### config.mk
export PLATFORM = ihp-sg13g2
export DESIGN_NAME = ptos_tx_scheduler_flat
export DESIGN_NICKNAME = d
export VERILOG_FILES = /design/src/rtl/ptos_pkg.sv /design/src/rtl/ptos_tx_scheduler_if.sv /design/src/rtl/ptos_rr_arbiter.sv /design/src/rtl/ptos_tx_scheduler.sv /design/src/flat_wrapper.sv
export SDC_FILE = /design/constraint.sdc
export NUM_CORES = 1
export LEC_CHECK = 0
export BUFFER_PORTS_ARGS = -buffer_cell sg13g2_buf_2
export CAP_MARGIN = 5
export CORE_UTILIZATION = 55
export DETAILED_ROUTE_END_ITERATION = 8
export PLACE_DENSITY = 0.92
export SYNTH_ARGS = -nofsm -noshare
export SYNTH_HDL_FRONTEND = slang
export SYNTH_HIERARCHICAL = 1
export SYNTH_SLANG_ARGS = --single-unit
### constraint.sdc
create_clock -name clk32f -period 2.5 [get_ports clk32f]
set_clock_uncertainty 0.15 [all_clocks]
set_input_delay 0.5 -clock clk32f [delete_from_list [all_inputs] [get_ports clk32f]]
set_output_delay 0.5 -clock clk32f [all_outputs]
set_load 0.01 [all_outputs]
### src/rtl/ptos_pkg.sv
// Shared types and constants for the PTOS transmit scheduler.
// Symbol width, idle symbol and scheduler state encoding.
package ptos_pkg;

  localparam int SYM_BITS = 8;
  localparam logic [SYM_BITS-1:0] COM_SYMBOL = 8'hBC;

  typedef enum logic {
    TRAIN  = 1'b0,
    ACTIVE = 1'b1
  } state_e;

  function automatic int cnt_w(int n);
    return (n > 1) ? $clog2(n) : 1;
  endfunction

endpackage

### src/rtl/ptos_tx_scheduler_if.sv
// Requester-side and serializer-side bundle of the scheduler.
// master: requester/serializer agent, slave: the scheduler.
interface ptos_tx_scheduler_if
  import ptos_pkg::*;
#(
  parameter int NUM_REQ = 4
);
  localparam int IDW = cnt_w(NUM_REQ);

  logic [NUM_REQ-1:0]          req_valid;
  logic [SYM_BITS*NUM_REQ-1:0] req_data;
  logic [NUM_REQ-1:0]          req_ready;
  logic [SYM_BITS-1:0]         ser_in;
  logic                        ser_in_valid;
  logic [IDW-1:0]              grant_id;
  logic                        byte_strobe;
  logic                        trained;

  modport master (
    output req_valid, req_data,
    input  req_ready, ser_in, ser_in_valid,
    input  grant_id, byte_strobe, trained
  );

  modport slave (
    input  req_valid, req_data,
    output req_ready, ser_in, ser_in_valid,
    output grant_id, byte_strobe, trained
  );

endinterface

### src/rtl/ptos_rr_arbiter.sv
// Rotating-priority pick: first valid request at or after ptr_i.
// The owner is masked out at its burst limit when others wait.
module ptos_rr_arbiter
  import ptos_pkg::*;
#(
  parameter int N   = 4,
  parameter int IDW = cnt_w(N)
) (
  input  logic [N-1:0]   req_i,
  input  logic [IDW-1:0] ptr_i,
  input  logic [IDW-1:0] owner_i,
  input  logic           limit_i,
  output logic [IDW-1:0] win_o,
  output logic           found_o
);

  logic [N-1:0] own_oh;
  logic [N-1:0] others;
  logic [N-1:0] mask;

  always_comb begin
    own_oh  = N'(1) << owner_i;
    others  = req_i & ~own_oh;
    mask    = (limit_i && |others) ? others : req_i;
    win_o   = '0;
    found_o = 1'b0;
    // Walk downward so the lowest offset from ptr_i wins.
    for (int k = N - 1; k >= 0; k--) begin
      if (mask[(int'(ptr_i) + k) % N]) begin
        win_o   = IDW'((int'(ptr_i) + k) % N);
        found_o = 1'b1;
      end
    end
  end

endmodule

### src/rtl/ptos_tx_scheduler.sv
// Round-robin byte scheduler feeding one parallel-to-serial unit.
// Trains with idle windows after reset, then grants per window.
module ptos_tx_scheduler
  import ptos_pkg::*;
#(
  parameter int NUM_REQ       = 4,
  parameter int TRAIN_WINDOWS = 4,
  parameter int BURST_MAX     = 4
) (
  input logic                clk32f,
  input logic                reset,
  ptos_tx_scheduler_if.slave bus
);

  localparam int IDW = cnt_w(NUM_REQ);
  localparam int TCW = cnt_w(TRAIN_WINDOWS);
  localparam int BCW = cnt_w(BURST_MAX);
  localparam logic [TCW-1:0] T_LAST  = TCW'(TRAIN_WINDOWS - 1);
  localparam logic [BCW-1:0] B_LAST  = BCW'(BURST_MAX - 1);
  localparam logic [IDW-1:0] ID_LAST = IDW'(NUM_REQ - 1);

  state_e              state_q;
  logic [2:0]          bit_cnt_q;
  logic [TCW-1:0]      train_cnt_q;
  logic [IDW-1:0]      rr_ptr_q;
  logic [BCW-1:0]      burst_cnt_q;
  logic [SYM_BITS-1:0] ser_in_q;
  logic                ser_vld_q;
  logic [IDW-1:0]      grant_q;
  logic                trained_q;

  logic                decide;
  logic                limit;
  logic                found;
  logic                same;
  logic [IDW-1:0]      win;
  logic [IDW-1:0]      ptr_d;
  logic [BCW-1:0]      burst_d;
  logic [SYM_BITS-1:0] sel_data;

  assign decide = (bit_cnt_q == 3'd7);
  assign limit  = ser_vld_q && (burst_cnt_q == B_LAST);

  ptos_rr_arbiter #(
    .N   (NUM_REQ),
    .IDW (IDW)
  ) u_arb (
    .req_i   (bus.req_valid),
    .ptr_i   (rr_ptr_q),
    .owner_i (grant_q),
    .limit_i (limit),
    .win_o   (win),
    .found_o (found)
  );

  always_comb begin
    same    = ser_vld_q && (win == grant_q);
    burst_d = '0;
    if (same)
      burst_d = (burst_cnt_q == B_LAST) ? B_LAST : burst_cnt_q + 1'b1;
    // A burst that just hit its limit hands priority to the next index.
    ptr_d = win;
    if (burst_d == B_LAST)
      ptr_d = (win == ID_LAST) ? '0 : win + 1'b1;
    sel_data = bus.req_data[SYM_BITS*int'(win) +: SYM_BITS];
    bus.req_ready = '0;
    if (decide && (state_q == ACTIVE) && found)
      bus.req_ready = NUM_REQ'(1) << win;
  end

  always_ff @(posedge clk32f) begin
    if (!reset) begin
      state_q     <= TRAIN;
      bit_cnt_q   <= '0;
      train_cnt_q <= '0;
      rr_ptr_q    <= '0;
      burst_cnt_q <= '0;
      ser_in_q    <= '0;
      ser_vld_q   <= 1'b0;
      grant_q     <= '0;
      trained_q   <= 1'b0;
    end else begin
      bit_cnt_q <= bit_cnt_q + 3'd1;
      if (decide) begin
        unique case (state_q)
          TRAIN: begin
            ser_in_q    <= '0;
            ser_vld_q   <= 1'b0;
            train_cnt_q <= train_cnt_q + 1'b1;
            if (train_cnt_q == T_LAST) begin
              state_q   <= ACTIVE;
              trained_q <= 1'b1;
            end
          end
          ACTIVE: begin
            if (found) begin
              ser_in_q    <= sel_data;
              ser_vld_q   <= 1'b1;
              grant_q     <= win;
              burst_cnt_q <= burst_d;
              rr_ptr_q    <= ptr_d;
            end else begin
              ser_in_q    <= '0;
              ser_vld_q   <= 1'b0;
              burst_cnt_q <= '0;
            end
          end
        endcase
      end
    end
  end

  assign bus.ser_in       = ser_in_q;
  assign bus.ser_in_valid = ser_vld_q;
  assign bus.grant_id     = grant_q;
  assign bus.byte_strobe  = decide;
  assign bus.trained      = trained_q;

endmodule

### src/flat_wrapper.sv
// flat-port wrapper written by rule: the top's interface ports become plain ports
module ptos_tx_scheduler_flat import ptos_pkg::*;
#(
  parameter int NUM_REQ       = 4,
  parameter int TRAIN_WINDOWS = 4,
  parameter int BURST_MAX     = 4
)
  (clk32f, reset, bus_req_valid, bus_req_data, bus_req_ready, bus_ser_in, bus_ser_in_valid, bus_grant_id, bus_byte_strobe, bus_trained);
  ptos_tx_scheduler_if #(.NUM_REQ(NUM_REQ)) bus_i ();
  input logic clk32f;
  input logic reset;
  input wire logic [$bits(bus_i.req_valid)-1:0] bus_req_valid;
  input wire logic [$bits(bus_i.req_data)-1:0] bus_req_data;
  output wire logic [$bits(bus_i.req_ready)-1:0] bus_req_ready;
  output wire logic [$bits(bus_i.ser_in)-1:0] bus_ser_in;
  output wire logic [$bits(bus_i.ser_in_valid)-1:0] bus_ser_in_valid;
  output wire logic [$bits(bus_i.grant_id)-1:0] bus_grant_id;
  output wire logic [$bits(bus_i.byte_strobe)-1:0] bus_byte_strobe;
  output wire logic [$bits(bus_i.trained)-1:0] bus_trained;
  assign bus_i.req_valid = bus_req_valid;
  assign bus_i.req_data = bus_req_data;
  assign bus_req_ready = bus_i.req_ready;
  assign bus_ser_in = bus_i.ser_in;
  assign bus_ser_in_valid = bus_i.ser_in_valid;
  assign bus_grant_id = bus_i.grant_id;
  assign bus_byte_strobe = bus_i.byte_strobe;
  assign bus_trained = bus_i.trained;
  ptos_tx_scheduler #(.NUM_REQ(NUM_REQ), .TRAIN_WINDOWS(TRAIN_WINDOWS), .BURST_MAX(BURST_MAX)) u_core (.clk32f(clk32f), .reset(reset), .bus(bus_i));
endmodule
==> results of run 1 <==
-- through the flow --
stage	worst slack (ns)	cells
2_1_floorplan	0.505	174
3_3_place_gp	0.333	228
3_5_place_dp	0.300	228
4_1_cts	0.212	235
5_1_grt	0.0405	235
6_report	0.226	235
-- layout by cell type (no fill, tap or decap), types with 3 or more instances in the layout --
cell type   n
nand3b_1    3
dfrbpq_1   22
inv_1      14
mux4_1      8
nor2_1     14
nor3_1      6
o21ai_1    16
buf_2      59
xnor2_1     5
tiehi      22
buf_1       6
a21oi_1     9
nand2_1    19
nand3_1     6
-- critical path: stages (launching register included) --
cell,delay [ns]
dfrbpq_1,0.25
and3_1,0.21
nand3b_1,0.11
o21ai_1,0.21
nand3_1,0.23
and2_1,0.20
nand2_2,0.08
nor2_1,0.04
buf_2,0.10
-- state kept, by name, summed over array words and instances (netlist names) --
register,cells
u_core/bit_cnt_q,3
u_core/burst_cnt_q,2
u_core/bus.grant_id,2
u_core/bus.ser_in,8
u_core/bus.ser_in_valid,1
u_core/bus.trained,1
u_core/rr_ptr_q,2
u_core/state_q,1
u_core/train_cnt_q,2
-- where the power goes --
part | internal, mW | total [mW] | switching (mW)
combinational | 0.0403 | 0.0718 | 0.0315
sequential | 0.476 | 0.479 | 0.00250
clock | 0.0424 | 0.114 | 0.0720
total | 0.559 | 0.665 | 0.106
-- cell families (layout without fill, tap and decap cells) --
logic type	count (synthesis)	after routing	share of synthesized area, %
and+or+nand+nor	68	68	24.6
AOI/OAI and AO/OA	26	26	9.30
DFF	22	22	41.5
buffers and inverters	20	81	7.76
muxes	10	10	13.1
xor gates and xnor gates	6	6	3.36
other	1	22	0.280
-- area by class of cell --
| cell class | instances | area [sq um] | share of cell area (%) |
|---|---|---|---|
| sequential | 22 | 1080 | 33.5 |
| multi-input combinational | 110 | 1310 | 40.6 |
| clock buffer | 5 | 45.4 | 1.41 |
| timing repair buffer | 60 | 533 | 16.6 |
| tie | 22 | 160 | 4.96 |
| clock inverter | 2 | 10.9 | 0.338 |
| inverter | 14 | 83.5 | 2.59 |
-- metal layers --
metal	routed length [um]	vias up
Metal1	-	693
Metal2	3110	535
Metal3	1900	24
Metal4	154	0
Metal5	0	-
-- worst max-delay path by stage --
stage,startpoint,endpoint,slack (ns),cells after the start
detailed placement,bus_req_valid[3],u_core/bus.ser_in[0],0.30,10
CTS,u_core/bus.ser_in_valid,bus_req_ready[1],0.21,9
global route,u_core/bus.ser_in_valid,bus_req_ready[2],0.04,8
finish,u_core/bus.ser_in_valid,bus_req_ready[1],0.23,8
floorplan,bus_req_valid[1],bus_req_ready[2],0.50,9
global placement,bus_req_valid[3],bus_req_ready[1],0.33,9
==> metrics.csv, run 1 <==
metric,value,unit
outcome,completed,
crit path time final,2.27,ns
Critical Path End Type,output port,
HPWL after DPL,4310,um
CTS Sinks,22,
GRT overflow,0,
H-tree Lvls,2,
GRT Total Usage,7.06,%
nets@finish,273,
"CTS clk-pin slew, worst paths",0.06,ns
RSZ-0062 raised after global routing,no,
Slew Limit Fails,0,
Via Count,1252,
worst vdd ir,0.00151,V
DRT iter0 DRCs,82,
Synth area leaders,"dfrbpq_1, mux4_1, o21ai_1, nand2_1, nor2_1",
Syn Inst Count,153,
Critical Path RT,1.85,ns
GRT Metal3 Usage,9.13,%
Reg2Reg Depth,10,
fraction of layout cells with a size suffix above 1,29.4,%
"wirelength, routed",5160,um
worst hold endpoint,u_core/bus.trained,
Clock Latency Late Sink,0.19,ns
DR pass1 iterations,4,
max_cap viols,0,
Hold Crit Class,register to register,
highest clock rate,0.440,GHz
# fillers,203,
Metal2 Use GR,20.7,%
setup violators final,0,
Starting Density,59.2,%
Post-CTS Setup Inserts,0,
cell area after placement,3160,sq um
static leakage,90.0,nW
Syn Area/Cell,17.0,sq um
pins over their fanout limit,0,
fin crit share,90.9,%
register area share after synthesis,41.5,%
flop and latch count out of synthesis,22,
yosys warns,5,
Hold Fails Final Rpt,0,
GR peak layer,Metal2,
IO buf count,54,
Netlist cell types,32,
cts hold-fix bufs,0,
main flop type after synthesis,dfrbpq_1,
RePlAce Congestion,0.478,
Metal4 usage,0,%
PwrDens,207,nW/um^2
die height,104,um
Well Taps,0,
Setup CP Type,register to output port,
Startpoint Class,register,
final core utilization,73.5,%
worst r2r src,u_core/bus.ser_in_valid,
# rows,17,
largest net degree at the start of global routing,9,
wire length per cell,21.9,um
vias in the first global route,1288,
ant diodes,0,
first-pass GRT wire length,8180,um
DRC,0,
dominant cell by count in the synthesized netlist,dfrbpq_1,
antenna-violating nets left,0,
Worst Path Arrival,1.62,ns
CTS tree,built,
most frequent cells after synthesis,"dfrbpq_1, nand2_1, o21ai_1",
# resized after CTS,0,
Final TNS setup,0,ns
"setup slack, reg-to-reg",0.44,ns
Synth area leader,dfrbpq_1,
Crit Path Max Fanout,6,
initial antenna violation count,0,
Vias per Instance,5.33,
Overall Power,665,uW
die area,10800,sq um
clock root buffer,buf_2,
post-synthesis cell area,2590,sq um
Tightest Pin Transition,0.264,ns
CTS buffer count,5,
area share of the largest cell type after synthesis,41.5,%
Hold Path Depth,2,
clk buf depth,2,
I/O pins,55,
"Area growth, synth to finish",24.1,%
Slew HR,89.5,%
Final Cell Area,3220,sq um
core area,4380,sq um
Hold WS,0.153,ns
hold_sp,u_core/bus.trained,
terminus of the critical flop-to-flop path,u_core/bus.ser_in[0],
chip width,104,um
Power figures use the tool's default switching activity.
==> run 2: changes to the inputs <==
ABC_AREA = 1   (was default)
BUFFER_PORTS_ARGS = default   (was -buffer_cell sg13g2_buf_2)
CORE_UTILIZATION = 67   (was 55)
DONT_BUFFER_PORTS = 1   (was default)
GPL_TIMING_DRIVEN = 0   (was default)
==> run 2 against run 1 <==
Effect of this change: the flow now finishes with violations (setup timing); count of clock-buffer cells in the layout unchanged; final cell count up 7.7%; combinational power up 0.6%; first-iteration DRC count rose to 2.7 times the previous value; clock power up 5%; hold slack worse by 0.0062 ns; setup slack worse by 0.23 ns; wire length up 29%; sequential share of layout area up 1.1 points; critical endpoint is now bus_req_ready[0]; largest cell class unchanged.
==> metrics.csv, run 2 <==
metric,value,unit,change
pins over their fanout limit,0,,unchanged
NetSw,121,uW,+14%
CTS tree,built,,
Slew HR,90.6,%,+1.1 points
Critical Path RT,1.85,ns,about the same
most frequent cells in the layout,"nand2_1, inv_1, tiehi",,
IO buf count,0,,-100%
Synth area leader,dfrbpq_1,,
Netlist cell types,23,,-28%
Clock Latency Late Sink,0.21,ns,+0.02 ns
crit-path leading delay family,simple AND/OR/NAND/NOR gates,,
Hold Fails Final Rpt,0,,unchanged
ant diodes,0,,unchanged
"most common cell after layout, fill and taps aside",nand2_1,,
yosys warns,5,,unchanged
worst vdd ir,0.00247,V,+63%
die height,97.8,um,-5.7%
Slowest cell on crit path,dfrbpq_2,,
final setup margin,-0.00436,ns,-0.231 ns
nets@finish,291,,+6.6%
Via Count,1631,,+30%
Starting Density,70.0,%,+11 points
Critical Path End Type,output port,,
"wirelength, routed",6670,um,+29%
register area share after synthesis,40.8,%,-0.76 points
switching share of power,18.1,%,+2.2 points
Syn Area/Cell,13.0,sq um,-23%
antenna-violating nets left,0,,unchanged
"CTS clk-pin slew, worst paths",0.07,ns,about the same
DRT iter0 DRCs,219,,+170%
Slew Limit Fails,0,,unchanged
GRT Total Usage,8.77,%,+1.7 points
fin crit share,100,%,+9.2 points
# rows,16,,-1
HPWL after DPL,4580,um,+6.2%
core area,3770,sq um,-14%
Combinational Power Share,10.8,%,about the same
Clk network pwr share,17.9,%,+0.7 points
"slowest stage delay, CP",0.28,ns,+0.03 ns
H-tree Lvls,2,,unchanged
DR pass1 iterations,4,,unchanged
pre-CTS setup slack,-0.0981,ns,-0.398 ns
RSZ-0062 raised after global routing,yes,,
Pint,548,uW,-2.0%
Tightest Pin Transition,0.235,ns,-0.0288 ns
CTS buffer count,5,,unchanged
first-pass GRT wire length,9060,um,+11%
Well Taps,0,,unchanged
Crit Path Max Fanout,8,,+2
fraction of layout cells with a size suffix above 1,19.8,%,-9.6 points
clock root buffer,buf_2,,
main flop type after synthesis,dfrbpq_1,,
sequential share of power,71.3,%,-0.7 points
Vias per Instance,6.45,,+21%
Most Frequent Cell on Critical Path,nand2_2,,
I/O pins,55,,unchanged
worst-path cell chain,"inv_4, nor2_2, nor2b_1, nor2_2, nand2_2, nand3_1, nand3_1, nand2_2, nand2_2, nand2_2, nand2b_2, nand2_1, a21oi_2, buf_1, nor2_2, buf_8, nor2b_2",,
"Area growth, synth to finish",18.3,%,
chip width,97.8,um,-5.7%
wire length per cell,26.4,um,+20%
dominant cell by count in the synthesized netlist,nand2_1,,
final core utilization,82.9,%,+9.4 points
area share of the largest cell type after synthesis,40.8,%,-0.76 points
post-synthesis cell area,2640,sq um,+1.9%
initial antenna violation count,0,,unchanged
crit path time final,2.50,ns,+0.231 ns
Hold Crit Class,register to register,,
GRT overflow,0,,unchanged
highest clock rate,0.399,GHz,-9.2%
PwrDens,214,nW/um^2,+3.4%
failing checks,setup timing,,
DRC,0,,unchanged
Worst Path Arrival,1.85,ns,+0.23 ns
worst path bufs/invs,3,,+2
CTS Sinks,22,,unchanged
Setup CP Type,register to output port,,
max reg flops,8,,unchanged
cts hold-fix bufs,0,,unchanged
Syn Inst Count,203,,+33%
vias in the first global route,1438,,+12%
largest net degree at the start of global routing,10,,+1
clk buf depth,2,,unchanged
flop and latch count out of synthesis,22,,unchanged
setup violators final,1,,+1
most frequent cells after synthesis,"nand2_1, inv_1, dfrbpq_1",,
outcome,finished with violations,,
Synth area leaders,"dfrbpq_1, nand2_1, a22oi_1, nand3_1, inv_1",,
die area,9570,sq um,-11%
max_cap viols,0,,unchanged
Startpoint Class,register,,
RePlAce Congestion,0.455,,-4.9%
static leakage,58.8,nW,-35%
run 2: worst register-to-register path, stage by stage (launching register included):
cell	delay, ns
dfrbpq_2	0.28
inv_4	0.05
nor2_2	0.06
nor2b_1	0.05
nor2_2	0.05
nand2_2	0.07
nand3_1	0.07
nand3_1	0.17
a21oi_2	0.14
nor2_2	0.05
nand2_2	0.04
nand3_1	0.10
nand2_2	0.11
inv_2	0.06
nor2_2	0.09
buf_8	0.09
buf_1	0.15
a22oi_1	0.12
nand2_1	0.06
nand2_1	0.06
o21ai_1	0.05
run 2: per-layer routing:
metal	up-vias	GRT usage [%]	share of wire, %	wire length [um]
Metal5	-	0	0.15	10
Metal4	2	1.26	16	1100
Metal3	157	10.9	32	2120
Metal2	701	25.0	52	3440
Metal1	771	-	-	-
run 2: power by group through the flow:
stage | Combinational [mW] | Sequential (mW) | Clock, mW
floorplan | 0.0405 | 0.485 | 0
CTS | 0.0532 | 0.477 | 0.120
finish | 0.0722 | 0.477 | 0.120
global route | 0.0784 | 0.475 | 0.135
global placement | 0.0457 | 0.486 | 0
detailed placement | 0.0498 | 0.486 | 0
run 2: path summary, 6_finish.rpt:
path	startpoint	to	slack, ns	depth (start not counted)
setup / recovery	u_core/bus.grant_id[1]	bus_req_ready[0]	-0.004	17
hold / removal	u_core/bit_cnt_q[0]	u_core/bit_cnt_q[0]	0.15	1
setup reg to reg	u_core/bus.grant_id[1]	u_core/bus.ser_in[0]	0.29	20
hold reg to reg	u_core/bit_cnt_q[0]	u_core/bit_cnt_q[0]	0.15	1
run 2: cells by family (layout without fill, tap and decap cells):
| family | count (synthesis) | in the layout | share of synthesized area (%) |
|---|---|---|---|
| buf+inv | 28 | 57 | 6.45 |
| flops | 22 | 22 | 40.8 |
| simple gates | 107 | 107 | 35.0 |
| compound gates | 43 | 43 | 16.4 |
| xor+xnor | 2 | 2 | 1.10 |
| other cells | 1 | 22 | 0.275 |
run 2: cell type report:
type	count	area, sq um
Buffer	2	21.8
Clock buffer	5	45.4
Clock inverter	2	10.9
Fill cell	151	646
Inverter	26	151
Multi-Input combinational cell	152	1430
Sequential cell	22	1080
Tie cell	22	160
Timing Repair Buffer	22	229
run 2: timing repair:
| item | CTS | global route |
|---|---|---|
| hold endpoints to repair | 0 | 0 |
| setup buffers | 3 | 12 |
| pin swaps | 1 | 9 |
| resized for setup | 9 | 19 |
| setup endpoints to repair | 4 | 4 |
run 2: through the flow:
stage	area, sq um	setup TNS (ns)	std cells	total power, mW	hold WS (ns)
floorplan	2800	0	224	0.526	0.110
global placement	2800	0	224	0.531	0.121
detailed placement	2840	-0.150	230	0.536	0.132
CTS	2950	-0.0125	240	0.650	0.153
global route	3130	-0.409	253	0.689	0.167
finish	3130	-0.00436	253	0.669	0.146
==> run 3: changes to the inputs <==
SYNTH_HIERARCHICAL = default   (was 1)
==> run 3 against run 2 <==
Effect of this change: the run now ends clean; count of clock-buffer cells in the layout stayed put; critical path type is now primary input to output port; hold slack worse by 0.015 ns; critical endpoint unchanged; design area is 3.2% lower; non-clock buffer count is 16 lower; sequential cell count stayed put; synthesized area is 3.4% higher; register-to-register slack better by 0.10 ns; global-route usage is 0.91 points lower; setup slack better by 0.18 ns.
==> metrics.csv, run 3 <==
metric,value,unit,change
Critical Path End Type,output port,,
Hold Fails Final Rpt,0,,unchanged
wire length per cell,20.6,um,-22%
ant diodes,0,,unchanged
highest clock rate,0.430,GHz,+7.7%
antenna-violating nets left,0,,unchanged
largest net degree at the start of global routing,10,,unchanged
crit path time final,2.32,ns,-0.180 ns
setup violators final,0,,-1
mux contribution to synthesized area,0,%,unchanged
flop and latch count out of synthesis,22,,unchanged
CTS tree,built,,
RSZ-0062 raised after global routing,yes,,
post-synthesis cell area,2730,sq um,+3.4%
Netlist cell types,24,,+4.3%
Slew Limit Fails,0,,unchanged
most frequent cells in the layout,"nand2_1, inv_1, tiehi",,
Worst Path Arrival,1.67,ns,-0.18 ns
Simple-Gate Fraction of Synth Area,39.9,%,+4.9 points
clk buf depth,2,,unchanged
largest family of logic cells by synthesized area,simple AND/OR/NAND/NOR gates,,
Setup CP Type,primary input to output port,,
most frequent cells after synthesis,"nand2_1, inv_1, dfrbpq_1",,
Syn Area/Cell,12.3,sq um,-5.9%
worst-path cell chain,"inv_1, a21oi_1, nor2_2, nand2_2, nand3_1, nand3_1, nand2_1, inv_1, nor2_1, nor2b_1, nand2_2, nand2_2, nand2_2, nor2_2, buf_8, inv_1, nor2_2",,
pins over their fanout limit,0,,unchanged
RePlAce Congestion,0.620,,+36%
# rows,16,,unchanged
post-synthesis compound-gate area fraction,11.9,%,-4.5 points
"wirelength, routed",5320,um,-20%
"Area growth, synth to finish",10.8,%,
Via Count,1442,,-12%
Vias per Instance,5.59,,-13%
vias in the first global route,1423,,-1.0%
outcome,completed,,
Final TNS setup,0,ns,+0.00436 ns
Most Frequent Cell on Critical Path,nand2_2,,
"CTS clk-pin slew, worst paths",0.07,ns,about the same
first-pass GRT wire length,8360,um,-7.7%
GRT overflow,0,,unchanged
"most common cell after layout, fill and taps aside",nand2_1,,
Startpoint Class,primary input,,
register area share after synthesis,39.4,%,-1.3 points
dominant cell by count in the synthesized netlist,nand2_1,,
area share of the largest cell type after synthesis,39.4,%,-1.3 points
chip width,98.9,um,+1.1%
Tightest Pin Transition,0.287,ns,+0.0526 ns
Crit Path Max Fanout,8,,unchanged
static leakage,60.8,nW,+3.3%
Clock Latency Late Sink,0.19,ns,-0.02 ns
clock root buffer,buf_2,,
Starting Density,71.3,%,+1.3 points
Slowest cell on crit path,nand3_1,,
CTS buffer count,5,,unchanged
nets@finish,296,,+1.7%
worst vdd ir,0.00318,V,+29%
post-synthesis xor/xnor area fraction,1.06,%,-0.036 points
CTS Sinks,22,,unchanged
PwrDens,214,nW/um^2,+0.17%
Slew HR,88.5,%,-2.1 points
die area,9770,sq um,+2.1%
final core utilization,79.0,%,-3.9 points
HPWL after DPL,4360,um,-4.7%
Syn Inst Count,223,,+9.9%
cts hold-fix bufs,0,,unchanged
Synth area leaders,"dfrbpq_1, nand2_1, nand3_1, inv_1, a21oi_1",,
GRT Total Usage,7.86,%,-0.91 points
IO buf count,0,,unchanged
fraction of layout cells with a size suffix above 1,14.3,%,-5.4 points
Well Taps,0,,unchanged
"slowest stage delay, CP",0.12,ns,-0.16 ns
H-tree Lvls,2,,unchanged
fin crit share,93.0,%,-7.2 points
max_cap viols,0,,unchanged
DRC,0,,unchanged
DR pass1 iterations,4,,unchanged
DRT iter0 DRCs,105,,-52%
I/O pins,55,,unchanged
Critical Path RT,1.85,ns,about the same
Synth area leader,dfrbpq_1,,
yosys warns,1,,-4
initial antenna violation count,0,,unchanged
Hold Crit Class,register to register,,
max reg flops,8,,unchanged
core area,3830,sq um,+1.5%
die height,98.9,um,+1.1%
main flop type after synthesis,dfrbpq_1,,
[run 3: cell families (layout without fill, tap and decap cells)]
| kind of cell | count (synthesis) | in the layout |
|---|---|---|
| and+or+nand+nor | 129 | 129 |
| buffers and inverters | 35 | 49 |
| DFF | 22 | 22 |
| other | 1 | 22 |
| xor gates and xnor gates | 2 | 2 |
| AOI/OAI and AO/OA | 34 | 34 |
[run 3: area by class of cell]
class                   count  area (sq um)
repair buffers              7          68.9
plain buffers               1          9.07
multi-input cells         165          1460
inverters                  34           198
clock inverters             2          10.9
tie cells                  22           160
flip-flops and latches     22          1080
fillers                   187           804
clock buffers               5          45.4
[run 3: worst max-delay path: cells and delay by family]
kind	cells	cell delay, ns
buffers and inverters	4	0.22
AOI/OAI and AO/OA	1	0.08
and+or+nand+nor	12	0.88
[run 3: metrics by stage]
| stage | worst slack (ns) | hold WS (ns) | instance area, sq um | power, mW | cells |
|---|---|---|---|---|---|
| after global placement | 0.114 | 0.115 | 2880 | 0.533 | 244 |
| final | 0.175 | 0.131 | 3030 | 0.649 | 258 |
| after global routing | -0.0214 | 0.156 | 3030 | 0.670 | 258 |
| after floorplan | 0.302 | 0.0986 | 2880 | 0.525 | 244 |
| after detailed placement | 0.00298 | 0.112 | 2910 | 0.535 | 248 |
| after CTS | 0.000103 | 0.131 | 2970 | 0.645 | 255 |
[run 3: final timing paths]
path	from	endpoint	slack (ns)	depth (start not counted)
worst min-delay path	u_core.bit_cnt_q[0]	u_core.bit_cnt_q[0]	0.13	1
worst min register to register	u_core.bit_cnt_q[0]	u_core.bit_cnt_q[0]	0.13	1
worst max register to register	u_core.bus.grant_id[1]	u_core.rr_ptr_q[1]	0.39	21
worst max-delay path	bus_req_valid[3]	bus_req_ready[0]	0.18	17
[run 3: repair_timing]
item                                    4_1_cts  5_1_grt
endpoints found under the setup margin        1        4
gates resized for setup                       2        9
setup buffers                                 0        3
pin swaps                                     0        0
[run 3: per-layer routing]
layer | track usage [%] | wire length (um) | vias to the layer above
Metal2 | 19.7 | 2730 | 616
Metal4 | 0 | 189 | 0
Metal5 | 0 | 0 | -
Metal3 | 12.6 | 2400 | 45
Metal1 | - | - | 781
[run 3: where the power goes]
part	switching [mW]	total (mW)	internal (mW)
clock network	0.0730	0.115	0.0425
registers	0.00102	0.476	0.475
logic	0.0358	0.0566	0.0208
